**src/rtl/uart_rx_cfg_pkg.sv**
```systemverilog
// Shared types and constants for the configurable UART receiver.
package uart_pkg;

  localparam logic [1:0] PAR_NONE = 2'b00;
  localparam logic [1:0] PAR_EVEN = 2'b01;
  localparam logic [1:0] PAR_ODD  = 2'b10;

  localparam int unsigned BIT_MIN = 5;

  typedef enum logic [2:0] {
    ST_IDLE,
    ST_START,
    ST_DATA,
    ST_PARITY,
    ST_STOP1,
    ST_STOP2,
    ST_PUSH,
    ST_BRK_WAIT
  } rx_state_t;

  typedef struct packed {
    logic [3:0] bits;
    logic [1:0] parity;
    logic       stop2;
  } rx_cfg_t;

  // Encoding 2'b11 is treated as "no parity".
  function automatic logic par_enabled(input logic [1:0] mode);
    return (mode == PAR_EVEN) || (mode == PAR_ODD);
  endfunction

endpackage

```
**src/rtl/uart_rx_fifo.sv**
```systemverilog
// Synchronous receive FIFO with valid/ready read side, occupancy and full flag.
module uart_rx_fifo #(
  parameter int unsigned W     = 10,
  parameter int unsigned DEPTH = 4
) (
  input  logic                     i_clk,
  input  logic                     i_rst_n,
  input  logic                     i_push,
  input  logic [W-1:0]             i_wdata,
  input  logic                     i_ready,
  output logic                     o_valid,
  output logic [W-1:0]             o_rdata,
  output logic [$clog2(DEPTH):0]   o_level,
  output logic                     o_full
);

  localparam int unsigned AW = $clog2(DEPTH);
  localparam logic [AW:0] CNT_FULL = (AW+1)'(DEPTH);

  logic [W-1:0]  r_mem [DEPTH];
  logic [AW-1:0] r_wptr;
  logic [AW-1:0] r_rptr;
  logic [AW:0]   r_count;
  logic          w_pop;
  logic          w_wr;

  assign o_valid = (r_count != '0);
  assign o_full  = (r_count == CNT_FULL);
  assign o_level = r_count;
  assign o_rdata = o_valid ? r_mem[r_rptr] : '0;

  // A pop in the same cycle frees the slot, so a push into a full FIFO still lands.
  assign w_pop = i_ready && o_valid;
  assign w_wr  = i_push && (!o_full || w_pop);

  always_ff @(posedge i_clk) begin
    if (!i_rst_n) begin
      r_wptr  <= '0;
      r_rptr  <= '0;
      r_count <= '0;
    end else begin
      if (w_wr) begin
        r_wptr <= r_wptr + 1'b1;
      end
      if (w_pop) begin
        r_rptr <= r_rptr + 1'b1;
      end
      case ({w_wr, w_pop})
        2'b10:   r_count <= r_count + 1'b1;
        2'b01:   r_count <= r_count - 1'b1;
        default: r_count <= r_count;
      endcase
    end
  end

  always_ff @(posedge i_clk) begin
    if (w_wr) begin
      r_mem[r_wptr] <= i_wdata;
    end
  end

endmodule

```
**src/rtl/uart_rx_cfg.sv**
```systemverilog
// Runtime-configurable UART receiver: 5-8 data bits, none/even/odd parity,
// 1 or 2 stop bits, break detection and a buffered valid/ready output.
module uart_rx_cfg
  import uart_pkg::*;
#(
  parameter int unsigned DATA_W      = 8,
  parameter int unsigned FIFO_DEPTH  = 4,
  parameter int unsigned SYNC_STAGES = 2
) (
  input  logic                          i_clk,
  input  logic                          i_rst_n,
  input  logic                          i_rx,
  input  logic [15:0]                   i_baud_div,
  input  logic [1:0]                    i_data_bits,
  input  logic [1:0]                    i_parity,
  input  logic                          i_stop2,
  output logic [DATA_W-1:0]             o_data,
  output logic                          o_frame_err,
  output logic                          o_parity_err,
  output logic                          o_valid,
  input  logic                          i_ready,
  output logic                          o_overrun,
  input  logic                          i_clr_ovr,
  output logic                          o_break,
  output logic                          o_busy,
  output logic [$clog2(FIFO_DEPTH):0]   o_level
);

  localparam int unsigned FW = DATA_W + 2;

  logic [SYNC_STAGES-1:0] r_sync;
  logic                   r_rxs_prev;
  logic                   w_rxs;
  logic                   w_start;

  rx_state_t  r_state;
  rx_cfg_t    r_cfg;
  logic [15:0] r_cnt;
  logic [3:0]  r_bitn;
  logic [7:0]  r_shift;
  logic        r_ferr;
  logic        r_perr;
  logic        r_par_bit;
  logic        r_stop1_low;
  logic        r_break;
  logic        r_overrun;

  logic          w_half_hit;
  logic          w_full_hit;
  logic          w_par_en;
  logic          w_is_break;
  logic          w_push;
  logic          w_pop;
  logic          w_valid;
  logic          w_full;
  logic [FW-1:0] w_wdata;
  logic [FW-1:0] w_rdata;

  // Synchroniser flops reset high so a released reset never looks like a start edge.
  always_ff @(posedge i_clk) begin
    if (!i_rst_n) begin
      r_sync     <= '1;
      r_rxs_prev <= 1'b1;
    end else begin
      r_sync     <= {r_sync[SYNC_STAGES-2:0], i_rx};
      r_rxs_prev <= w_rxs;
    end
  end

  assign w_rxs      = r_sync[SYNC_STAGES-1];
  assign w_start    = r_rxs_prev && !w_rxs;
  assign w_half_hit = (r_cnt == (i_baud_div >> 1));
  assign w_full_hit = (r_cnt == i_baud_div);
  assign w_par_en   = par_enabled(r_cfg.parity);
  assign w_is_break = (r_shift == '0) && (!w_par_en || !r_par_bit) && r_stop1_low;
  assign w_push     = (r_state == ST_PUSH);

  always_ff @(posedge i_clk) begin
    if (!i_rst_n) begin
      r_state     <= ST_IDLE;
      r_cfg       <= '0;
      r_cnt       <= '0;
      r_bitn      <= '0;
      r_shift     <= '0;
      r_ferr      <= 1'b0;
      r_perr      <= 1'b0;
      r_par_bit   <= 1'b0;
      r_stop1_low <= 1'b0;
      r_break     <= 1'b0;
    end else begin
      r_break <= 1'b0;
      case (r_state)
        ST_IDLE: begin
          if (w_start) begin
            r_state     <= ST_START;
            r_cnt       <= '0;
            r_bitn      <= '0;
            r_shift     <= '0;
            r_ferr      <= 1'b0;
            r_perr      <= 1'b0;
            r_par_bit   <= 1'b0;
            r_stop1_low <= 1'b0;
            r_cfg.bits   <= {2'b00, i_data_bits} + 4'(BIT_MIN);
            r_cfg.parity <= i_parity;
            r_cfg.stop2  <= i_stop2;
          end
        end
        ST_START: begin
          if (w_half_hit) begin
            r_cnt <= '0;
            r_state <= w_rxs ? ST_IDLE : ST_DATA;
          end else begin
            r_cnt <= r_cnt + 16'd1;
          end
        end
        ST_DATA: begin
          if (w_full_hit) begin
            r_cnt                 <= '0;
            r_shift[r_bitn[2:0]]  <= w_rxs;
            r_bitn                <= r_bitn + 4'd1;
            if (r_bitn == r_cfg.bits - 4'd1) begin
              r_state <= w_par_en ? ST_PARITY : ST_STOP1;
            end
          end else begin
            r_cnt <= r_cnt + 16'd1;
          end
        end
        ST_PARITY: begin
          if (w_full_hit) begin
            r_cnt     <= '0;
            r_par_bit <= w_rxs;
            r_perr    <= (^r_shift) ^ w_rxs ^ (r_cfg.parity == PAR_ODD);
            r_state   <= ST_STOP1;
          end else begin
            r_cnt <= r_cnt + 16'd1;
          end
        end
        ST_STOP1: begin
          if (w_full_hit) begin
            r_cnt       <= '0;
            r_ferr      <= !w_rxs;
            r_stop1_low <= !w_rxs;
            r_state     <= r_cfg.stop2 ? ST_STOP2 : ST_PUSH;
          end else begin
            r_cnt <= r_cnt + 16'd1;
          end
        end
        ST_STOP2: begin
          if (w_full_hit) begin
            r_cnt   <= '0;
            r_ferr  <= r_ferr | !w_rxs;
            r_state <= ST_PUSH;
          end else begin
            r_cnt <= r_cnt + 16'd1;
          end
        end
        ST_PUSH: begin
          if (w_is_break) begin
            r_break <= 1'b1;
            r_state <= ST_BRK_WAIT;
          end else begin
            r_state <= ST_IDLE;
          end
        end
        ST_BRK_WAIT: begin
          if (w_rxs) begin
            r_state <= ST_IDLE;
          end
        end
        default: r_state <= ST_IDLE;
      endcase
    end
  end

  always_comb begin
    w_wdata          = '0;
    w_wdata[9:2]     = r_shift;
    w_wdata[1]       = r_ferr;
    w_wdata[0]       = r_perr;
  end

  assign w_pop = w_valid && i_ready;

  // A same-cycle pop makes room, so only an unserviced full FIFO drops the word.
  always_ff @(posedge i_clk) begin
    if (!i_rst_n) begin
      r_overrun <= 1'b0;
    end else if (w_push && w_full && !w_pop) begin
      r_overrun <= 1'b1;
    end else if (i_clr_ovr) begin
      r_overrun <= 1'b0;
    end
  end

  uart_rx_fifo #(
    .W     (FW),
    .DEPTH (FIFO_DEPTH)
  ) u_fifo (
    .i_clk   (i_clk),
    .i_rst_n (i_rst_n),
    .i_push  (w_push),
    .i_wdata (w_wdata),
    .i_ready (i_ready),
    .o_valid (w_valid),
    .o_rdata (w_rdata),
    .o_level (o_level),
    .o_full  (w_full)
  );

  assign o_data       = w_rdata[FW-1:2];
  assign o_frame_err  = w_rdata[1];
  assign o_parity_err = w_rdata[0];
  assign o_valid      = w_valid;
  assign o_overrun    = r_overrun;
  assign o_break      = r_break;
  assign o_busy       = (r_state != ST_IDLE);

endmodule

```
**config.mk**
```make
export PLATFORM = ihp-sg13g2
export DESIGN_NAME = uart_rx_cfg
export DESIGN_NICKNAME = d
export VERILOG_FILES = /design/src/rtl/uart_rx_cfg_pkg.sv /design/src/rtl/uart_rx_fifo.sv /design/src/rtl/uart_rx_cfg.sv
export SDC_FILE = /design/constraint.sdc
export NUM_CORES = 1
export LEC_CHECK = 0
export CAP_MARGIN = 20
export CORE_UTILIZATION = 39
export CTS_CLUSTER_DIAMETER = 150
export DETAILED_ROUTE_END_ITERATION = 7
export DONT_BUFFER_PORTS = 1
export GPL_ROUTABILITY_DRIVEN = 0
export HOLD_SLACK_MARGIN = 0.1
export PLACE_DENSITY = 0.64
export SLEW_MARGIN = 20
export SYNTH_ARGS = -nofsm -noshare
export SYNTH_HDL_FRONTEND = slang
export SYNTH_HIERARCHICAL = 1
export SYNTH_SLANG_ARGS = --single-unit
```
**constraint.sdc**
```tcl
create_clock -name i_clk -period 1.36 [get_ports i_clk]
set_input_delay 0.068 -clock i_clk [delete_from_list [all_inputs] [get_ports i_clk]]
set_output_delay 0.068 -clock i_clk [all_outputs]
set_load 0.02 [all_outputs]
```
**ihp-sg13g2_excerpts/config.mk**
```make
# From ihp-sg13g2/config.mk (excerpt)
# A value set with ?= is a default, which the design's own settings replace.
export DONT_USE_CELLS += \
sg13g2_lgcp_1 \
sg13g2_sighold \
sg13g2_slgcp_1 \
sg13g2_dfrbp_2
export CORE_MARGIN ?= 17.5
export PLACE_DENSITY ?= 0.65
export MIN_ROUTING_LAYER    ?= Metal2
export MAX_ROUTING_LAYER    ?= Metal5
```
**ihp-sg13g2_excerpts/tech.lef**
```lef
# From ihp-sg13g2/lef/sg13g2_tech.lef (excerpt)
LAYER Metal2
  TYPE ROUTING ;
  DIRECTION VERTICAL ;
  PITCH 0.48 ;
  WIDTH 0.20 ;
END Metal2
LAYER Metal3
  TYPE ROUTING ;
  DIRECTION HORIZONTAL ;
  PITCH 0.42 ;
  WIDTH 0.20 ;
END Metal3
LAYER Metal4
  TYPE ROUTING ;
  DIRECTION VERTICAL ;
  PITCH 0.48 ;
  WIDTH 0.20 ;
END Metal4
LAYER Metal5
  TYPE ROUTING ;
  DIRECTION HORIZONTAL ;
  PITCH 0.42 ;
  WIDTH 0.20 ;
END Metal5
# From ihp-sg13g2/lef/sg13g2_stdcell.lef (excerpt)
SITE CoreSite
  CLASS CORE ;
  SIZE 0.48 BY 3.78 ;
END CoreSite
```
**ihp-sg13g2_excerpts/setRC.tcl**
```tcl
# From ihp-sg13g2/setRC.tcl (excerpt)
# kohm/um and pF/um, for estimates until the routed wires are extracted.
set_layer_rc -layer Metal2 -resistance 2.53519E-03 -capacitance 1.69121E-04
set_layer_rc -layer Metal3 -resistance 1.54329E-03 -capacitance 1.82832E-04
set_layer_rc -layer Metal4 -resistance 6.31424E-04 -capacitance 1.66454E-04
set_layer_rc -layer Metal5 -resistance 6.84051E-04 -capacitance 8.57431E-05
set_wire_rc -signal -resistance 2.07259E-03 -capacitance 1.73072E-04
set_wire_rc -clock -resistance 2.48603E-03 -capacitance 1.44812E-04
```
**ihp-sg13g2_excerpts/cells.lib**
```liberty
/* Excerpt of the cell library that the flow read, with its values unchanged. It holds, for a
   selection of cell families, the type with the most instances after synthesis of the first run.
   Some cells of the worst setup path after synthesis of the first run are included. Delay tables
   are given for some arcs of that path, cut to the rows and columns near its slews and loads. Where
   several tables fit an arc's edges, the slowest sets its delay; tables that set no delay on this
   path are left out. Everything else is left out. */
/* ihp-sg13g2/lib/sg13g2_stdcell_typ_1p20V_25C.lib */
library (sg13g2_stdcell_typ_1p20V_25C) {
  delay_model : table_lookup;
  capacitive_load_unit (1,pf);
  leakage_power_unit : "1pW";
  time_unit : "1ns";
  voltage_unit : "1V";
  nom_temperature : 25;
  nom_voltage : 1.2;
  operating_conditions (sg13g2_stdcell_typ_1p20V_25C) {
    process : 1;
    temperature : 25;
    voltage : 1.2;
  }
  lu_table_template (TIMING_DELAY_7x7ds1) {
    variable_1 : input_net_transition;
    variable_2 : total_output_net_capacitance;
  }
  cell (sg13g2_buf_8) {
    area : 23.5872;
    pin (X) {
      direction : "output";
      function : "A";
      max_capacitance : 2.4;
      timing () {
        related_pin : "A";
        timing_sense : positive_unate;
        timing_type : combinational;
        cell_fall (TIMING_DELAY_7x7ds1) {
          index_1 ("0.0186, 0.0966");
          index_2 ("0.001, 0.1872");
          values ( \
            "0.0630408, 0.128584", \
            "0.100198, 0.166951" \
          );
        }
      }
    }
    pin (A) {
      direction : "input";
      capacitance : 0.00856578;
      rise_capacitance : 0.00870885;
      fall_capacitance : 0.00842272;
    }
  }
  cell (sg13g2_dfrbpq_1) {
    area : 48.9888;
    cell_leakage_power : 510.516;
    pin (Q) {
      direction : "output";
      function : "IQ";
      max_capacitance : 0.3;
      timing () {
        related_pin : "CLK";
        timing_sense : non_unate;
        timing_type : rising_edge;
        cell_fall (TIMING_DELAY_7x7ds1) {
          index_1 ("0.0186, 0.0966");
          index_2 ("0.001, 0.0234");
          values ( \
            "0.154285, 0.209118", \
            "0.191894, 0.246853" \
          );
        }
      }
    }
    pin (CLK) {
      direction : "input";
      capacitance : 0.00276968;
      rise_capacitance : 0.00296935;
      fall_capacitance : 0.00253673;
    }
    pin (D) {
      direction : "input";
      capacitance : 0.00141962;
      rise_capacitance : 0.00140953;
      fall_capacitance : 0.00142972;
    }
    pin (RESET_B) {
      direction : "input";
      capacitance : 0.00508666;
      rise_capacitance : 0.00509659;
      fall_capacitance : 0.00507838;
    }
    ff (IQ,IQN) {
      clear : "RESET_B'";
      clocked_on : "CLK";
      next_state : "D";
    }
  }
  cell (sg13g2_mux2_1) {
    area : 18.144;
    cell_leakage_power : 246.339;
    pin (X) {
      direction : "output";
      function : "(!S*A0)+(S*A1)";
      max_capacitance : 0.3;
      timing () {
        related_pin : "A0";
        timing_sense : positive_unate;
        timing_type : combinational;
        cell_fall (TIMING_DELAY_7x7ds1) {
          index_1 ("0.0966, 0.174, 0.3294");
          index_2 ("0.001, 0.0234");
          values ( \
            "0.128783, 0.204304", \
            "0.152721, 0.23051", \
            "0.188436, 0.271403" \
          );
        }
      }
    }
    pin (A0) {
      direction : "input";
      capacitance : 0.00278055;
      rise_capacitance : 0.00282301;
      fall_capacitance : 0.00273808;
    }
    pin (A1) {
      direction : "input";
      capacitance : 0.00288461;
      rise_capacitance : 0.0029269;
      fall_capacitance : 0.00284232;
    }
    pin (S) {
      direction : "input";
      capacitance : 0.00505031;
      rise_capacitance : 0.00509659;
      fall_capacitance : 0.00500403;
    }
  }
  cell (sg13g2_nand4_1) {
    area : 10.8864;
    pin (Y) {
      direction : "output";
      function : "!(A*B*C*D)";
      max_capacitance : 0.3;
      timing () {
        related_pin : "C";
        timing_sense : negative_unate;
        timing_type : combinational;
        cell_fall (TIMING_DELAY_7x7ds1) {
          index_1 ("0.0186, 0.0966, 0.174");
          index_2 ("0.001, 0.0234, 0.039");
          values ( \
            "0.0791897, 0.257114, 0.379621", \
            "0.10484, 0.287102, 0.410026", \
            "0.122763, 0.31317, 0.436788" \
          );
        }
      }
    }
    pin (A) {
      direction : "input";
      capacitance : 0.00287103;
      rise_capacitance : 0.00290247;
      fall_capacitance : 0.00283958;
    }
    pin (B) {
      direction : "input";
      capacitance : 0.00301034;
      rise_capacitance : 0.00310698;
      fall_capacitance : 0.00291369;
    }
    pin (C) {
      direction : "input";
      capacitance : 0.00302907;
      rise_capacitance : 0.00313842;
      fall_capacitance : 0.00291972;
    }
    pin (D) {
      direction : "input";
      capacitance : 0.00299934;
      rise_capacitance : 0.00312127;
      fall_capacitance : 0.00287742;
    }
  }
  cell (sg13g2_nor4_1) {
    area : 10.8864;
    pin (Y) {
      direction : "output";
      function : "!(A+B+C+D)";
      max_capacitance : 0.3;
      timing () {
        related_pin : "A";
        timing_sense : negative_unate;
        timing_type : combinational;
        cell_rise (TIMING_DELAY_7x7ds1) {
          index_1 ("0.0186, 0.0966");
          index_2 ("0.001, 0.0234, 0.039");
          values ( \
            "0.11587, 0.382602, 0.56597", \
            "0.141161, 0.408673, 0.592505" \
          );
        }
      }
    }
    pin (A) {
      direction : "input";
      capacitance : 0.00298675;
      rise_capacitance : 0.0029524;
      fall_capacitance : 0.00302109;
    }
    pin (B) {
      direction : "input";
      capacitance : 0.003003;
      rise_capacitance : 0.00299387;
      fall_capacitance : 0.00301212;
    }
    pin (C) {
      direction : "input";
      capacitance : 0.00297233;
      rise_capacitance : 0.00298617;
      fall_capacitance : 0.00295848;
    }
    pin (D) {
      direction : "input";
      capacitance : 0.00283259;
      rise_capacitance : 0.00292446;
      fall_capacitance : 0.00274073;
    }
  }
  cell (sg13g2_o21ai_1) {
    area : 9.072;
    pin (Y) {
      direction : "output";
      function : "!((A1+A2)*B1)";
      max_capacitance : 0.3;
      timing () {
        related_pin : "A2";
        timing_sense : negative_unate;
        timing_type : combinational;
        cell_rise (TIMING_DELAY_7x7ds1) {
          index_1 ("0.0186, 0.0966");
          index_2 ("0.0234, 0.039");
          values ( \
            "0.216364, 0.323736", \
            "0.251992, 0.359716" \
          );
        }
      }
    }
    pin (A1) {
      direction : "input";
      capacitance : 0.00337155;
      rise_capacitance : 0.00346418;
      fall_capacitance : 0.00327892;
    }
    pin (A2) {
      direction : "input";
      capacitance : 0.0033406;
      rise_capacitance : 0.00352754;
      fall_capacitance : 0.00315366;
    }
    pin (B1) {
      direction : "input";
      capacitance : 0.00320963;
      rise_capacitance : 0.00329962;
      fall_capacitance : 0.00311964;
    }
  }
  cell (sg13g2_xor2_1) {
    area : 14.5152;
    cell_leakage_power : 184.817;
    pin (X) {
      direction : "output";
      function : "(A^B)";
      max_capacitance : 0.3;
      timing () {
        related_pin : "A";
        timing_sense : positive_unate;
        timing_type : combinational;
        when : "!B";
        cell_fall (TIMING_DELAY_7x7ds1) {
          index_1 ("0.0186, 0.0966");
          index_2 ("0.001, 0.0234, 0.039");
          values ( \
            "0.0876569, 0.14919, 0.184604", \
            "0.116582, 0.179129, 0.214719" \
          );
        }
      }
    }
    pin (A) {
      direction : "input";
      capacitance : 0.00574527;
      rise_capacitance : 0.00581365;
      fall_capacitance : 0.00567688;
    }
    pin (B) {
      direction : "input";
      capacitance : 0.00513561;
      rise_capacitance : 0.00521677;
      fall_capacitance : 0.00505445;
    }
  }
}
```
# ---- Word level (Yosys, flattened, before mapping)
# Memories as Yosys holds them, arrays and structs flattened. A register that Yosys moved wholly into a read port is not among the register bits.
# Index checks and enable logic that the tools add are counted.
dict set report word_totals {
  regBits 54
  inputBits 26
  memories 1
  out_inout_bits 17
  elab_cells 136
  ram_bits 40
}
dict set report op_classes {
  order_cmp 2
  mux 44
  n_bitwise 3
  addsub 8
  n_reduce_logical 37
  eq_ne 23
}
# name depth word_bits read_ports rd_ports_with_merged_regs wr line
set mem_list {}
lappend mem_list {u_fifo.r_mem 4 10 1 1 1 uart_rx_fifo.sv:20} ;# logic [W-1:0] r_mem [DEPTH];
# operator n
set op_table {}
lappend op_table {{2-to-1 mux 16 bit} 3}
lappend op_table {{one-hot mux 16 bit (3 select lines)} 1}
lappend op_table {{2-to-1 mux 3 bit} 10}
lappend op_table {{one-hot mux 3 bit (8 select lines)} 1}
lappend op_table {{adder 16 x 1 -> 16 bit, second input constant} 1}
lappend op_table {{== test 16 x 15 -> 1 bit} 1}
lappend op_table {{== test 16 bit} 1}
lappend op_table {{2-to-1 mux 8 bit} 2}
lappend op_table {{inequality test 2 bit, second input constant} 8}
lappend op_table {{one-hot mux 8 bit (2 select lines)} 1}
lappend op_table {{== test 3 bit, second input constant} 5}
lappend op_table {{nonzero test 3 bit} 4}
lappend op_table {{2-to-1 mux 1 bit} 11}
lappend op_table {{2-to-1 mux 10 bit} 1}
lappend op_table {{nonzero test 2 bit} 5}
lappend op_table {{AND reduction 3 bit} 3}
lappend op_table {{bitwise mux 8 bit} 1}
lappend op_table {{logical AND 1 bit} 8}
lappend op_table {{logical NOT 8 bit} 1}
lappend op_table {{2-to-1 mux 2 bit} 4}
lappend op_table {{2-to-1 mux 4 bit} 2}
lappend op_table {{one-hot mux 4 bit (2 select lines)} 1}
lappend op_table {{AND reduction 8 bit} 1}
lappend op_table {{XOR reduction 8 bit} 1}
lappend op_table {{25 further kinds} 40}

# ---- Depth between registers and ports, before layout
# Gate-level depths: netlist of the first run.
dict set report logic_depth {
  word_depth 8
  ltp_mapped 9
  depth_no_buf 6
}

# ---- By module
# The synthesis of the first run kept the hierarchy.
# mod cells_per_inst n_inst seq_area_each_um2 area_each_um2
set modules_own_cells {}
lappend modules_own_cells {uart_rx_cfg 354 1 2302.5 5450.4}
lappend modules_own_cells {uart_rx_fifo 165 1 2400.5 4189.4}

# ---- Worst setup path before layout of the first run
# No wires, ideal clock.
dict set report synth_path {
  path_kind {flip-flop to flip-flop}
  startpoint {reg r_cnt[2]}
  endpoint {reg r_cnt[7]}
  setup_time_ns 0.118
  required_time_ns 1.242
  path_slack_ns -0.013
  arrival_time_ns 1.255
  path_stages_with_launch 9
  period_less_slack_ns 1.373
  n_path_buf 2
  cell_sequence {dfrbpq_1 buf_8 xor2_1 nor4_1 nand4_1 mux2_1 o21ai_1 buf_8 nor2_1}
}
dict set report synth_via {
  elab_chain_len 3
  word_cells_on_any_way 6
  cone_classes {add/sub: 1; eq/ne: 2; mux: 3}
}
# element line
set synth_lines {}
lappend synth_lines {{start, declared} uart_rx_cfg.sv:38} ;# logic [15:0] r_cnt;
lappend synth_lines {{start signal, assigned} uart_rx_cfg.sv:113} ;# r_cnt <= r_cnt + 16'd1;
lappend synth_lines {{start signal, assigned} uart_rx_cfg.sv:125} ;# r_cnt <= r_cnt + 16'd1;
lappend synth_lines {{start signal, assigned} uart_rx_cfg.sv:135} ;# r_cnt <= r_cnt + 16'd1;
lappend synth_lines {{adder 16 x 1 -> 16 bit (tied with other cells)} n/a}
lappend synth_lines {{2-to-1 mux 16 bit, on equally long branches} n/a}
lappend synth_lines {{one-hot mux 16 bit (3 select lines) (*)} uart_rx_cfg.sv:92} ;# case (r_state)
# Mark *: on every way between the ends. The rest lies on a longest branch, timed or not.
# A chain may end at the register's enable or synchronous reset.

# ---- Worst setup path after layout of the first run
dict set report layout_path {
  startpoint {reg r_cnt[13]}
  endpoint {reg r_cnt[10]}
}
dict set report layout_via {
  elab_chain_len 3
  word_cells_on_any_way 5
  cone_classes {eq/ne: 2; mux: 3}
}
# element line
set layout_lines {}
lappend layout_lines {{== test 16 x 15 -> 1 bit or == test 16 bit (tied branches)} {uart_rx_cfg.sv:72, uart_rx_cfg.sv:73}}
lappend layout_lines {{2-to-1 mux 16 bit, on equally long branches} n/a}
lappend layout_lines {{one-hot mux 16 bit (3 select lines) (*)} uart_rx_cfg.sv:92}
# Marks and branches as above.

# ---- Use of the excerpt's cells after synthesis of the first run
# lib_cell n area_um2
set synth_cells_by_type {}
lappend synth_cells_by_type {dfrbpq_1 96 4702.9}
lappend synth_cells_by_type {xor2_1 46 667.7}
lappend synth_cells_by_type {mux2_1 41 743.9}
lappend synth_cells_by_type {o21ai_1 30 272.2}
lappend synth_cells_by_type {nor4_1 13 141.5}
lappend synth_cells_by_type {nand4_1 12 130.6}
lappend synth_cells_by_type {buf_8 5 117.9}
lappend synth_cells_by_type {{types not in the excerpt (32)} 276 2863.0}
lappend synth_cells_by_type {{all cells} 519 9639.8}

# ---- Slew, load and delay along the worst setup path after synthesis of the first run
# No wires, ideal clock.
dict set report synth_launch {
  path_kind {flip-flop to flip-flop}
  launch_clock_arrival_ns 0.0000
}
# lib_cell pins edges input_slew_ns fanout load_cap_pF cell_delay_ns out_arrival_ns
set synth_path_arcs {}
lappend synth_path_arcs {dfrbpq_1 CLK->Q rise->fall 0.0000 1 0.0084 0.1635 0.1635}
lappend synth_path_arcs {buf_8 A->X fall->fall 0.0358 7 0.0278 0.0807 0.2442}
lappend synth_path_arcs {xor2_1 A->X fall->fall 0.0265 1 0.0030 0.0962 0.3404}
lappend synth_path_arcs {nor4_1 A->Y fall->rise 0.0399 1 0.0031 0.1482 0.4886}
lappend synth_path_arcs {nand4_1 C->Y rise->fall 0.1179 4 0.0112 0.1937 0.6823}
lappend synth_path_arcs {mux2_1 A0->X fall->fall 0.1662 1 0.0032 0.1578 0.8401}
lappend synth_path_arcs {o21ai_1 A2->Y fall->rise 0.0403 6 0.0237 0.2284 1.0684}
lappend synth_path_arcs {buf_8 A->X rise->rise 0.2651 10 0.0329 0.1526 1.2210}
lappend synth_path_arcs {nor2_1 A->Y rise->fall 0.0407 1 0.0014 0.0337 1.2547}
dict set report synth_capture {
  arrival_time_ns 1.2547
  required_time_ns 1.2419
  path_slack_ns -0.0129
}

==> PnR_summary.wiki, run 1 <==
{| class="wikitable"
! Metric !! Value
|-
| Actual transition at the worst max-transition pin || 0.232 ns
|-
| Post-route fraction of the period consumed by the critical path || 1.03
|-
| Req. time, crit path || 1.54 ns
|-
| Count of final hold-check violations || 0
|-
| Post-Route Skew || 0.00975 ns
|-
| Final WL || 17400 um
|-
| Area Growth Syn to Fin || 25.3%
|-
| DRC violation count after routing || 0
|-
| Crit path kind || flop to flop
|-
| Total via count in the routed design || 4083
|-
| Hold_ws || 0.212 ns
|-
| Largest fanout on the critical path || 8
|-
| TritonCTS clock tree || built
|-
| Number of max-fanout violations in the final report || 1
|-
| Class of the most critical hold timing path || input port to flop
|-
| First-pass DRT Iterations || 4
|-
| Worst-case reg-to-reg path depth || 7
|-
| Peak supply drop || 0.00740 V
|-
| Violated checks || max-fanout violations, negative setup slack
|-
| Core region area || 24300 um2
|-
| HPWL after detailed placement || 13100 um
|-
| Beginning of the worst hold path || i_rst_n
|-
| Total Die Area || 36900 um2
|-
| Dpl cell area || 10700 um2
|-
| Post-synthesis sequential area ratio || 0.488
|-
| Total number of clock tree sinks || 96
|-
| Initial antenna violation count || 0
|-
| Number of max-cap violations || 0
|-
| Maximum clock insertion buffer count || 2
|-
| Cell count after placement || 671
|-
| Combinational Power Share || 0.034
|-
| H-Tree Level Count || 4
|-
| Post-synthesis instance area || 9640 um2
|-
| Setup slack of the critical path after layout || -0.0464 ns
|-
| Reg-to-reg startpoint || r_cnt[13]$_SDFFE_PN0P_
|-
| Number of distinct library cells after synthesis || 39
|-
| Post-route standard cell area excluding fillers || 12100 um2
|-
| Wire length of the first global-routing pass || 27400 um
|-
| Per-instance average area after synthesis || 18.6 um2
|-
| Result of the run || finished with violations
|-
| Tap cell count || 0
|-
| Layout Cells excl Fill || 723
|-
| Instance count of the mapped netlist || 519
|-
| Sequential power share || 0.562
|-
| Power density relative to cell area || 566 nW/um2
|-
| Most common library cell in the layout ignoring fill and taps || tiehi
|-
| Reg-to-reg setup timing slack || -0.05 ns
|-
| Total leakage power || 835 nW
|-
| Flip-flop cell with the highest count after synthesis || dfrbpq_1
|-
| Overall routing resource usage || 0.0649
|-
| Most used cells in the layout excluding fill and tap cells || 96 x tiehi, 91 x dfrbpq_1, 77 x buf_1
|-
| Worst slack after detailed placement || -0.147 ns
|-
| CTS clock-pin slew for the worst setup and hold paths || 0.03 ns
|-
| Crit path arrival time || 1.59 ns
|-
| Layout cell share with drive strength beyond 1 || 0.127
|-
| Sum of internal, switching and leakage power || 6.83 mW
|-
| Die Span Y || 192 um
|-
| Worst Hold Endpoint || r_sync[0]$_SDFF_PN1_
|-
| Final setup violation count || 17
|-
| Number of global-route vias before repair || 4258
|-
| Initial core utilization || 0.396
|-
| Fin Setup TNS || -0.610 ns
|-
| Die extent in x || 192 um
|-
| Count of synthesis-stage warnings from yosys || 4
|-
| Final Max Slew Viols || 0
|-
| Boundary pin count || 43
|-
| Synth Register Bits || 96
|-
| Clock period minus worst slack || 1.41 ns
|-
| Row count || 41
|-
| Count of inserted antenna diode cells || 0
|-
| Maximum clock frequency || 0.711 GHz
|-
| Overflow left after global routing || 0
|-
| Drt wl/cell || 24.1 um
|-
| Unrepaired setup endpoints after global routing || true
|-
| Sw power || 1.03 mW
|-
| Number of buffers created by CTS || 17
|-
| Critical path launch point type || flop
|-
| Switching share of total power || 0.150
|-
| Critical Path Sink Type || flop
|-
| ANT nets after route || 0
|-
| Buffers added on ports || 0
|-
| Clock root buffer || buf_8
|-
| Nets || 736
|-
| Clock latency at the later pin of the worst-skew pair || 0.30 ns
|-
| Worst hold path stage count || 2
|-
| Number of DRC violations after detailed-routing iteration 0 || 166
|-
| End of the worst register-to-register path || r_cnt[10]$_SDFFE_PN0P_
|-
| Via density || 5.65
|-
| Maximum number of pins on one net before global-route repair || 17
|-
| Internal || 5.81 mW
|-
| Clk network pwr share || 0.404
|-
| Final core utilization || 0.497
|-
| Tightest slew margin relative to the limit || 0.907
|}
==> repair_timing <==
item | in CTS | in global routing
pin swaps | 9 | 35
resized for setup | 10 | 42
endpoints found under the hold margin | 32 | 0
hold buffers | 13 | 0
setup buffers | 0 | 4
gates cloned | 0 | 0
endpoints found under the setup margin | 34 | 44
==> power groups by stage <==
stage          clock [mW]  sequential, mW  combinational, mW
3_5_place_dp            0            3.88              0.182
3_3_place_gp            0            3.88              0.177
4_1_cts              2.81            3.84              0.214
5_1_grt              2.93            3.84              0.258
2_1_floorplan           0            3.87              0.145
6_report             2.76            3.84              0.233
==> cell families after synthesis <==
logic type             count (synthesis)  synth area share
multiplexers                          51             0.117
AND/OR/NAND/NOR                      191             0.179
XOR/XNOR                              66            0.0994
buffers and inverters                 38            0.0393
other                                  2           0.00151
AO/OA/AOI/OAI                         75            0.0760
flip-flops                            96             0.488
==> metal layers <==
metal / global-route usage / up-vias / wire [um]
Metal1: - / 2193 / -
Metal2: 0.168 / 1797 / 9800
Metal3: 0.0986 / 91 / 7190
Metal4: 0.000603 / 2 / 396
Metal5: 0 / - / 14
==> Yosys cell counts (4+ instances only) <==
library cell   n  area, um2
a21oi_1       32        290
nand2_1       39        283
xnor2_1       20        290
nor4_1        13        142
xor2_1        46        668
nor2b_1        9       81.6
nor2_1        40        290
nand3_1       13        118
nor3_1         9       81.6
and4_1         4       58.1
buf_8          5        118
dfrbpq_1      96       4700
a21o_1         4       50.8
nand2b_1      11       99.8
mux4_1        10        381
a221oi_1       4       58.1
buf_1         14        102
o21ai_1       30        272
nand4_1       12        131
inv_1         12       65.3
and2_1        23        209
mux2_1        41        744
buf_4          6       87.1
==> registers in the layout, indices dropped and copies added (netlist names), named ones only <==
name	count
o_break	1
o_overrun	1
r_bitn	4
r_cfg	7
r_cnt	16
r_ferr	1
r_par_bit	1
r_perr	1
r_rxs_prev	1
r_shift	8
r_state	3
r_stop1_low	1
r_sync	2
u_fifo/o_level	3
u_fifo/r_mem	40
u_fifo/r_rptr	2
u_fifo/r_wptr	2
==> how the worst max path moves through the flow <==
stage / start / endpoint / slack [ns] / depth (start not counted)
after floorplan: r_cnt[2]$_SDFFE_PN0P_ / r_cnt[7]$_SDFFE_PN0P_ / 0.003 / 8
after global placement: r_cnt[12]$_SDFFE_PN0P_ / r_shift[6]$_SDFFE_PN0P_ / -0.09 / 6
after detailed placement: r_cnt[12]$_SDFFE_PN0P_ / r_shift[6]$_SDFFE_PN0P_ / -0.15 / 6
after CTS: r_cnt[13]$_SDFFE_PN0P_ / r_cnt[14]$_SDFFE_PN0P_ / -0.002 / 8
after global routing: r_cnt[14]$_SDFFE_PN0P_ / r_cnt[14]$_SDFFE_PN0P_ / -0.13 / 7
final: r_cnt[13]$_SDFFE_PN0P_ / r_cnt[10]$_SDFFE_PN0P_ / -0.05 / 7
==> area by class of cell <==
cell class,instances,area [um2]
inverter,13,72.6
multi-input combinational,383,4730
sequential,96,4710
tie,96,697
fill,1375,12200
timing repair buffer,103,1010
clock buffer,32,858
==> critical path: stages (launching register included) <==
cell and delay [ns]:
dfrbpq_2 0.19, xor2_1 0.11, nor4_2 0.22, and4_2 0.32, a21oi_1 0.13, o21ai_1 0.10
buf_4 0.18, nor2_2 0.04
(Power assumes the default switching activity.)
==> run 2: changes to the inputs <==
--- a/config.mk
+++ b/config.mk
@@ -16,5 +16,4 @@
 export SLEW_MARGIN = 20
 export SYNTH_ARGS = -nofsm -noshare
 export SYNTH_HDL_FRONTEND = slang
-export SYNTH_HIERARCHICAL = 1
 export SYNTH_SLANG_ARGS = --single-unit
==> run 2 against run 1 <==
Compared with the run above:
- largest cell class is now registers
- wire length is 1.2% lower
- design area is 0.44% lower
- clock power is 7% lower
- the flow still finishes with violations (max-fanout violations, negative setup slack)
- power is 1.1% higher
- worst hold slack worse by 0.047 ns
==> PnR_summary.wiki, run 2 <==
{| class="wikitable"
! Metric !! Value
|-
| Result of the run || finished with violations
|-
| Violated checks || max-fanout violations, negative setup slack
|-
| Final Max Slew Viols || 0
|-
| Critical path launch point type || flop
|-
| Post-Route Skew || 0.00488 ns
|-
| Area Growth Syn to Fin || 22.7%
|-
| CTS clock-pin slew for the worst setup and hold paths || 0.03 ns
|-
| Final core utilization || 0.492
|-
| Overflow left after global routing || 0
|-
| Beginning of the worst hold path || i_ready
|-
| Total buffers and inverters traversed by the critical path || 2
|-
| Clock latency at the later pin of the worst-skew pair || 0.29 ns
|-
| Worst hold path stage count || 5
|-
| Layout cell share with drive strength beyond 1 || 0.122
|-
| Most common library cell in the layout ignoring fill and taps || tiehi
|-
| Overall routing resource usage || 0.0636
|-
| Master of the slowest instance on the critical path || nor4_2
|-
| Core region area || 24500 um2
|-
| Sequential power share || 0.562
|-
| Tightest slew margin relative to the limit || 0.881
|-
| Number of global-route vias before repair || 4218
|-
| Setup slack of the critical path after layout || -0.00963 ns
|-
| DRC violation count after routing || 0
|-
| Clk network pwr share || 0.373
|-
| End of the worst register-to-register path || r_shift[2]$_SDFFE_PN0P_
|-
| Reg-to-reg startpoint || r_cnt[5]$_SDFFE_PN0P_
|-
| Number of max-cap violations || 0
|-
| Req. time, crit path || 1.52 ns
|-
| Number of DRC violations after detailed-routing iteration 0 || 196
|-
| Worst-case reg-to-reg path depth || 8
|-
| Flip-flop cell with the highest count after synthesis || dfrbpq_1
|-
| Combinational Power Share || 0.066
|-
| Post-synthesis instance area || 9800 um2
|-
| Largest Register || u_fifo.r_mem
|-
| Number of distinct library cells after synthesis || 37
|-
| Maximum clock frequency || 0.730 GHz
|-
| Initial antenna violation count || 0
|-
| Total leakage power || 850 nW
|-
| Die Span Y || 194 um
|-
| Via density || 5.71
|-
| Initial core utilization || 0.401
|-
| Registers with the highest flip-flop counts || u_fifo.r_mem: 40 flops, r_cnt: 16 flops, r_shift: 8 flops
|-
| Switching share of total power || 0.157
|-
| Number of flip-flops in the largest register || 40
|-
| Critical Path, Cell by Cell || xor2_1, nor4_2, nand4_1, buf_4, buf_8, nor4_2, nand2_1, a21oi_1
|-
| Tap cell count || 0
|-
| Synth top area cells || dfrbpq_1 48%, mux2_1 7.4%, xor2_1 7.3%, mux4_1 3.9%, a21oi_1 3.7%
|-
| Buffers added on ports || 0
|-
| Maximum clock insertion buffer count || 2
|-
| Count of final hold-check violations || 0
|-
| Final setup violation count || 4
|-
| Largest fanout on the critical path || 5
|-
| Unrepaired setup endpoints after global routing || true
|-
| Synth Register Bits || 96
|-
| Final WL || 17200 um
|-
| Cell count after placement || 659
|-
| Post-route fraction of the period consumed by the critical path || 1.01
|-
| Dpl cell area || 10600 um2
|-
| Crit path largest cell delay || 0.20 ns
|-
| Most area-hungry cell type in the Yosys netlist || dfrbpq_1
|-
| Count of synthesis-stage warnings from yosys || 1
|-
| Worst Hold Endpoint || u_fifo.o_level[0]$_SDFFE_PN0P_
|-
| Crit path arrival time || 1.53 ns
|-
| Maximum number of pins on one net before global-route repair || 17
|-
| Number of buffers created by CTS || 17
|-
| Instance count of the mapped netlist || 534
|-
| Number of cells on the critical path || 8
|-
| Crit path kind || flop to flop
|-
| TritonCTS clock tree || built
|-
| Critical Path Sink Type || flop
|-
| Number of max-fanout violations in the final report || 1
|-
| Sw power || 1.08 mW
|-
| Power density relative to cell area || 574 nW/um2
|-
| Total number of clock tree sinks || 96
|-
| Family with the most delay on the worst path || simple AND/OR/NAND/NOR gates
|-
| Per-instance average area after synthesis || 18.4 um2
|-
| Fin Setup TNS || -0.0186 ns
|-
| First-pass DRT Iterations || 4
|-
| Reg-to-reg setup timing slack || -0.01 ns
|-
| Crit path launch || r_cnt[5]$_SDFFE_PN0P_
|-
| Clock period minus worst slack || 1.37 ns
|-
| Post-route standard cell area excluding fillers || 12000 um2
|-
| Total via count in the routed design || 4089
|-
| Fraction of post-synthesis cell area in the top cell type by area || 0.480
|-
| List of most frequent post-synthesis cells || 96 x dfrbpq_1, 49 x xor2_1, 41 x nand2_1
|-
| Post-synthesis sequential area ratio || 0.480
|-
| Row count || 41
|-
| Peak supply drop || 0.0173 V
|-
| Total Die Area || 37500 um2
|-
| Layout Cells excl Fill || 716
|-
| Wire length of the first global-routing pass || 27300 um
|-
| H-Tree Level Count || 4
|-
| Clock root buffer || buf_8
|-
| Internal || 5.82 mW
|-
| Count of inserted antenna diode cells || 0
|-
| Class of the most critical hold timing path || input port to flop
|-
| Boundary pin count || 43
|-
| Actual transition at the worst max-transition pin || 0.300 ns
|-
| Dominant cell by count in the synthesized netlist || dfrbpq_1
|-
| Die extent in x || 194 um
|-
| Most used cells in the layout excluding fill and tap cells || 96 x tiehi, 91 x dfrbpq_1, 77 x buf_1
|-
| HPWL after detailed placement || 12800 um
|-
| Most frequent cell on the critical path || nor4_2
|-
| Nets || 744
|-
| Drt wl/cell || 24.0 um
|-
| ANT nets after route || 0
|}
==> run 2: cell count changes after synthesis, moves of 3 or more <==
cell and change:
a21oi_1 +8, xnor2_1 -5, nor2_1 -11, buf_2 +10
nor2_2 +10, buf_4 +3, xor2_1 +3, buf_1 +12
nand3b_1 +3, inv_1 -4, nand4_1 -3
==> run 2: power by group through the flow <==
stage	Clock (mW)	Sequential (mW)	Combinational, mW
floorplan	0	3.91	0.301
global placement	0	3.91	0.356
detailed placement	0	3.91	0.359
CTS	2.63	3.88	0.417
global route	2.74	3.88	0.503
finish	2.57	3.88	0.454
==> run 2: worst max-delay path by stage <==
stage | to | slack, ns
final | r_shift[2]$_SDFFE_PN0P_ | -0.01
after detailed placement | r_shift[4]$_SDFFE_PN0P_ | -0.11
after global placement | r_shift[4]$_SDFFE_PN0P_ | -0.05
after global routing | r_cnt[14]$_SDFFE_PN0P_ | -0.12
after floorplan | r_cnt[11]$_SDFFE_PN0P_ | 0.02
after CTS | r_shift[3]$_SDFFE_PN0P_ | -0.001
==> run 2: tightest hold or removal path, stage by stage <==
cell,delay (ns)
nand2_1,0.04
mux2_1,0.11
o21ai_1,0.05
o21ai_1,0.07
and2_1,0.08
==> run 2: layout make-up <==
| class | instances | area [um2] |
|---|---|---|
| clock buffer | 17 | 749 |
| fill | 1373 | 12400 |
| inverter | 11 | 65.3 |
| multi-input combinational | 376 | 4610 |
| sequential | 96 | 4710 |
| tie | 96 | 697 |
| timing repair buffer | 120 | 1200 |
==> run 2: cells by family (layout without fill, tap and decap cells) <==
kind of cell	after synthesis	count (layout)	synth area share
and+or+nand+nor	186	186	0.175
other	1	96	0.000740
AOI/OAI and AO/OA	76	76	0.0737
xor gates and xnor gates	64	64	0.0948
DFF	96	96	0.480
buffers and inverters	61	148	0.0627
muxes	50	50	0.113
==> run 2: through the flow <==
step / total power [mW] / hold slack [ns] / setup WS [ns]
2_1_floorplan: 4.21 / 0.165 / 0.0245
5_1_grt: 7.13 / 0.171 / -0.120
3_5_place_dp: 4.27 / 0.158 / -0.111
6_report: 6.91 / 0.165 / -0.00963
4_1_cts: 6.93 / 0.142 / -0.000953
3_3_place_gp: 4.27 / 0.156 / -0.0490
==> run 2: per-layer routing <==
layer	wire (um)	GRT usage
Metal2	9310	0.161
Metal5	0	0
Metal4	617	0.00130
Metal3	7270	0.0983
==> run 2: timing repair <==
item	4_1_cts	5_1_grt
endpoints found under the hold margin	28	0
setup buffers	11	9
resized for setup	13	26
setup endpoints to repair	36	59
pin swaps	19	38
hold buffers	19	0
==> run 3: changes to the inputs <==
--- a/config.mk
+++ b/config.mk
@@ -5,6 +5,7 @@
 export SDC_FILE = /design/constraint.sdc
 export NUM_CORES = 1
 export LEC_CHECK = 0
+export ABC_AREA = 1
 export CAP_MARGIN = 20
 export CORE_UTILIZATION = 39
 export CTS_CLUSTER_DIAMETER = 150
==> run 3 against run 2 <==
Compared with the run above:
- the flow finishes with violations (max-fanout violations)
- die area decreased by 2.6%
- synthesized cell count increased by 21%
- clock skew increased by 0.00074 ns
- clock power increased by 2%
- power increased by 6.7%
- largest power group unchanged
==> PnR_summary.wiki, run 3 <==
{| class="wikitable"
! Metric !! Value
|-
| Result of the run || finished with violations
|-
| Violated checks || max-fanout violations
|-
| H-Tree Level Count || 4
|-
| Crit path kind || flop to flop
|-
| Count of final hold-check violations || 0
|-
| Drt wl/cell || 21.1 um
|-
| Worst Hold Endpoint || r_ferr$_SDFFE_PN0P_
|-
| Die Span Y || 191 um
|-
| Number of global-route vias before repair || 4557
|-
| Clock latency at the later pin of the worst-skew pair || 0.30 ns
|-
| Post-route standard cell area excluding fillers || 11900 um2
|-
| Critical Path Sink Type || flop
|-
| Actual transition at the worst max-transition pin || 0.247 ns
|-
| Req. time, crit path || 1.54 ns
|-
| Dpl cell area || 10500 um2
|-
| Final setup violation count || 0
|-
| Maximum clock frequency || 0.737 GHz
|-
| Largest fanout on the critical path || 6
|-
| Critical Path, Cell by Cell || buf_1, buf_1, xor2_1, nor4_2, nand4_1, nand2_1, nand3_1, nand2_2, buf_8, nor3_1
|-
| Nets || 857
|-
| Class of the most critical hold timing path || input port to flop
|-
| Post-synthesis instance area || 9490 um2
|-
| Crit path arrival time || 1.54 ns
|-
| Family with the most delay on the worst path || simple AND/OR/NAND/NOR gates
|-
| ANT nets after route || 0
|-
| Most area-hungry cell type in the Yosys netlist || dfrbpq_1
|-
| Number of buffers created by CTS || 17
|-
| Worst-case reg-to-reg path depth || 10
|-
| Final WL || 17500 um
|-
| Count of synthesis-stage warnings from yosys || 1
|-
| Layout cell share with drive strength beyond 1 || 0.128
|-
| Total via count in the routed design || 4556
|-
| Number of distinct library cells after synthesis || 30
|-
| Worst slack after detailed placement || -0.00517 ns
|-
| Tightest slew margin relative to the limit || 0.902
|-
| End of the worst register-to-register path || r_cnt[14]$_SDFFE_PN0P_
|-
| Fin Setup TNS || 0 ns
|-
| DRC violation count after routing || 0
|-
| Number of DRC violations after detailed-routing iteration 0 || 204
|-
| Row count || 40
|-
| Clock root buffer || buf_8
|-
| Post-route fraction of the period consumed by the critical path || 0.998
|-
| Most used cells in the layout excluding fill and tap cells || 96 x tiehi, 86 x dfrbpq_1, 80 x nand2_1
|-
| Most frequent cell on the critical path || buf_1
|-
| Total number of clock tree sinks || 96
|-
| Maximum number of pins on one net before global-route repair || 17
|-
| Synth Register Bits || 96
|-
| Tap cell count || 0
|-
| TritonCTS clock tree || built
|-
| Dominant cell by count in the synthesized netlist || dfrbpq_1
|-
| Overflow left after global routing || 0
|-
| Number of flip-flops in the largest register || 40
|-
| Boundary pin count || 43
|-
| Registers with the highest flip-flop counts || u_fifo.r_mem: 40 flops, r_cnt: 16 flops, r_shift: 8 flops
|-
| Post-Route Skew || 0.00562 ns
|-
| Flip-flop cell with the highest count after synthesis || dfrbpq_1
|-
| HPWL after detailed placement || 13200 um
|-
| Per-instance average area after synthesis || 14.7 um2
|-
| Count of inserted antenna diode cells || 0
|-
| Crit path largest cell delay || 0.20 ns
|-
| Power density relative to cell area || 619 nW/um2
|-
| First-pass DRT Iterations || 4
|-
| Number of max-fanout violations in the final report || 1
|-
| Setup slack of the critical path after layout || 0.00328 ns
|-
| Reg-to-reg startpoint || r_cnt[2]$_SDFFE_PN0P_
|-
| CTS clock-pin slew for the worst setup and hold paths || 0.03 ns
|-
| Die extent in x || 191 um
|-
| Reg-to-reg setup timing slack || 0.003 ns
|-
| Final Max Slew Viols || 0
|-
| Initial core utilization || 0.404
|-
| Worst hold path stage count || 7
|-
| Via density || 5.50
|-
| Core region area || 23500 um2
|-
| Initial antenna violation count || 0
|-
| Fraction of post-synthesis cell area in the top cell type by area || 0.495
|-
| Overall routing resource usage || 0.0650
|-
| Master of the slowest instance on the critical path || dfrbpq_2
|-
| Synth top area cells || dfrbpq_1 50%, o21ai_1 7.3%, a21oi_1 7.0%, nand2_1 6.7%, inv_1 4.8%
|-
| Critical path launch point type || flop
|-
| Total buffers and inverters traversed by the critical path || 3
|-
| List of most frequent post-synthesis cells || 96 x dfrbpq_1, 87 x nand2_1, 83 x inv_1
|-
| Maximum clock insertion buffer count || 2
|-
| Number of max-cap violations || 0
|-
| Total Die Area || 36500 um2
|-
| Buffers added on ports || 0
|-
| Most common library cell in the layout ignoring fill and taps || tiehi
|-
| Instance count of the mapped netlist || 646
|-
| Largest Register || u_fifo.r_mem
|-
| Beginning of the worst hold path || i_baud_div[6]
|-
| Unrepaired setup endpoints after global routing || true
|-
| Wire length of the first global-routing pass || 27300 um
|-
| Area Growth Syn to Fin || 25.3%
|-
| Total leakage power || 791 nW
|-
| Post-synthesis sequential area ratio || 0.495
|-
| Clock period minus worst slack || 1.36 ns
|-
| Peak supply drop || 0.0231 V
|}
==> run 3: how the worst max path moves through the flow <==
| stage | slack, ns | cells after the start | to | from |
|---|---|---|---|---|
| after floorplan | 0.14 | 14 | r_cnt[11]$_SDFFE_PN0P_ | r_state[2]$_SDFFE_PN0P_ |
| after global placement | 0.007 | 9 | r_cnt[13]$_SDFFE_PN0P_ | r_cnt[0]$_SDFFE_PN0P_ |
| after detailed placement | -0.005 | 9 | r_cnt[14]$_SDFFE_PN0P_ | r_cnt[0]$_SDFFE_PN0P_ |
| after CTS | -0.007 | 11 | r_shift[4]$_SDFFE_PN0P_ | r_cnt[1]$_SDFFE_PN0P_ |
| after global routing | -0.12 | 9 | r_cnt[15]$_SDFFE_PN0P_ | r_cnt[4]$_SDFFE_PN0P_ |
| final | 0.003 | 10 | r_cnt[14]$_SDFFE_PN0P_ | r_cnt[2]$_SDFFE_PN0P_ |
==> run 3: repair_timing <==
action	CTS	global route
setup endpoints to repair	7	76
setup buffers	1	13
hold buffers	16	0
pin swaps	2	18
endpoints found under the hold margin	49	0
gates resized for setup	3	49
==> run 3: through the flow <==
| stage | hold slack, ns | power, mW | cells | util |
|---|---|---|---|---|
| final | 0.182 | 7.37 | 829 | 0.506 |
| after global routing | 0.199 | 7.62 | 829 | 0.506 |
| after CTS | 0.182 | 7.35 | 815 | 0.492 |
| after detailed placement | 0.155 | 4.67 | 781 | 0.448 |
| after global placement | 0.152 | 4.66 | 781 | 0.448 |
| after floorplan | 0.165 | 4.48 | 741 | - |
==> run 3: logic make-up after synthesis <==
group	synth area share
compound gates	0.150
xor+xnor	0.0642
buf+inv	0.0805
flops	0.495
other cells	0.000765
simple gates	0.209
==> run 3: routing by layer <==
metal,GRT usage,wire length (um),share of wire,vias up
Metal4,0.00159,548,0.031,4
Metal3,0.104,7610,0.44,99
Metal2,0.160,9310,0.53,2000
Metal1,-,-,-,2453
Metal5,0,7,0.00040,-
==> run 3: worst register-to-register path, delay by kind of cell (launching register included) <==
kind | cells | stage delay [ns]
and+or+nand+nor | 6 | 0.63
DFF | 1 | 0.20
buffers and inverters | 3 | 0.29
xor gates and xnor gates | 1 | 0.12
==> run 3: area by class of cell <==
cell class | instances | area (um2)
multi-input combinational | 434 | 4190
inverter | 85 | 481
clock buffer | 17 | 749
timing repair buffer | 101 | 1060
sequential | 96 | 4720
fill | 1352 | 11600
tie | 96 | 697
==> run 3: power breakdown <==
part           internal [mW]  switching, mW
Combinational          0.312          0.546
Sequential              3.85         0.0476
Clock                   1.76          0.856
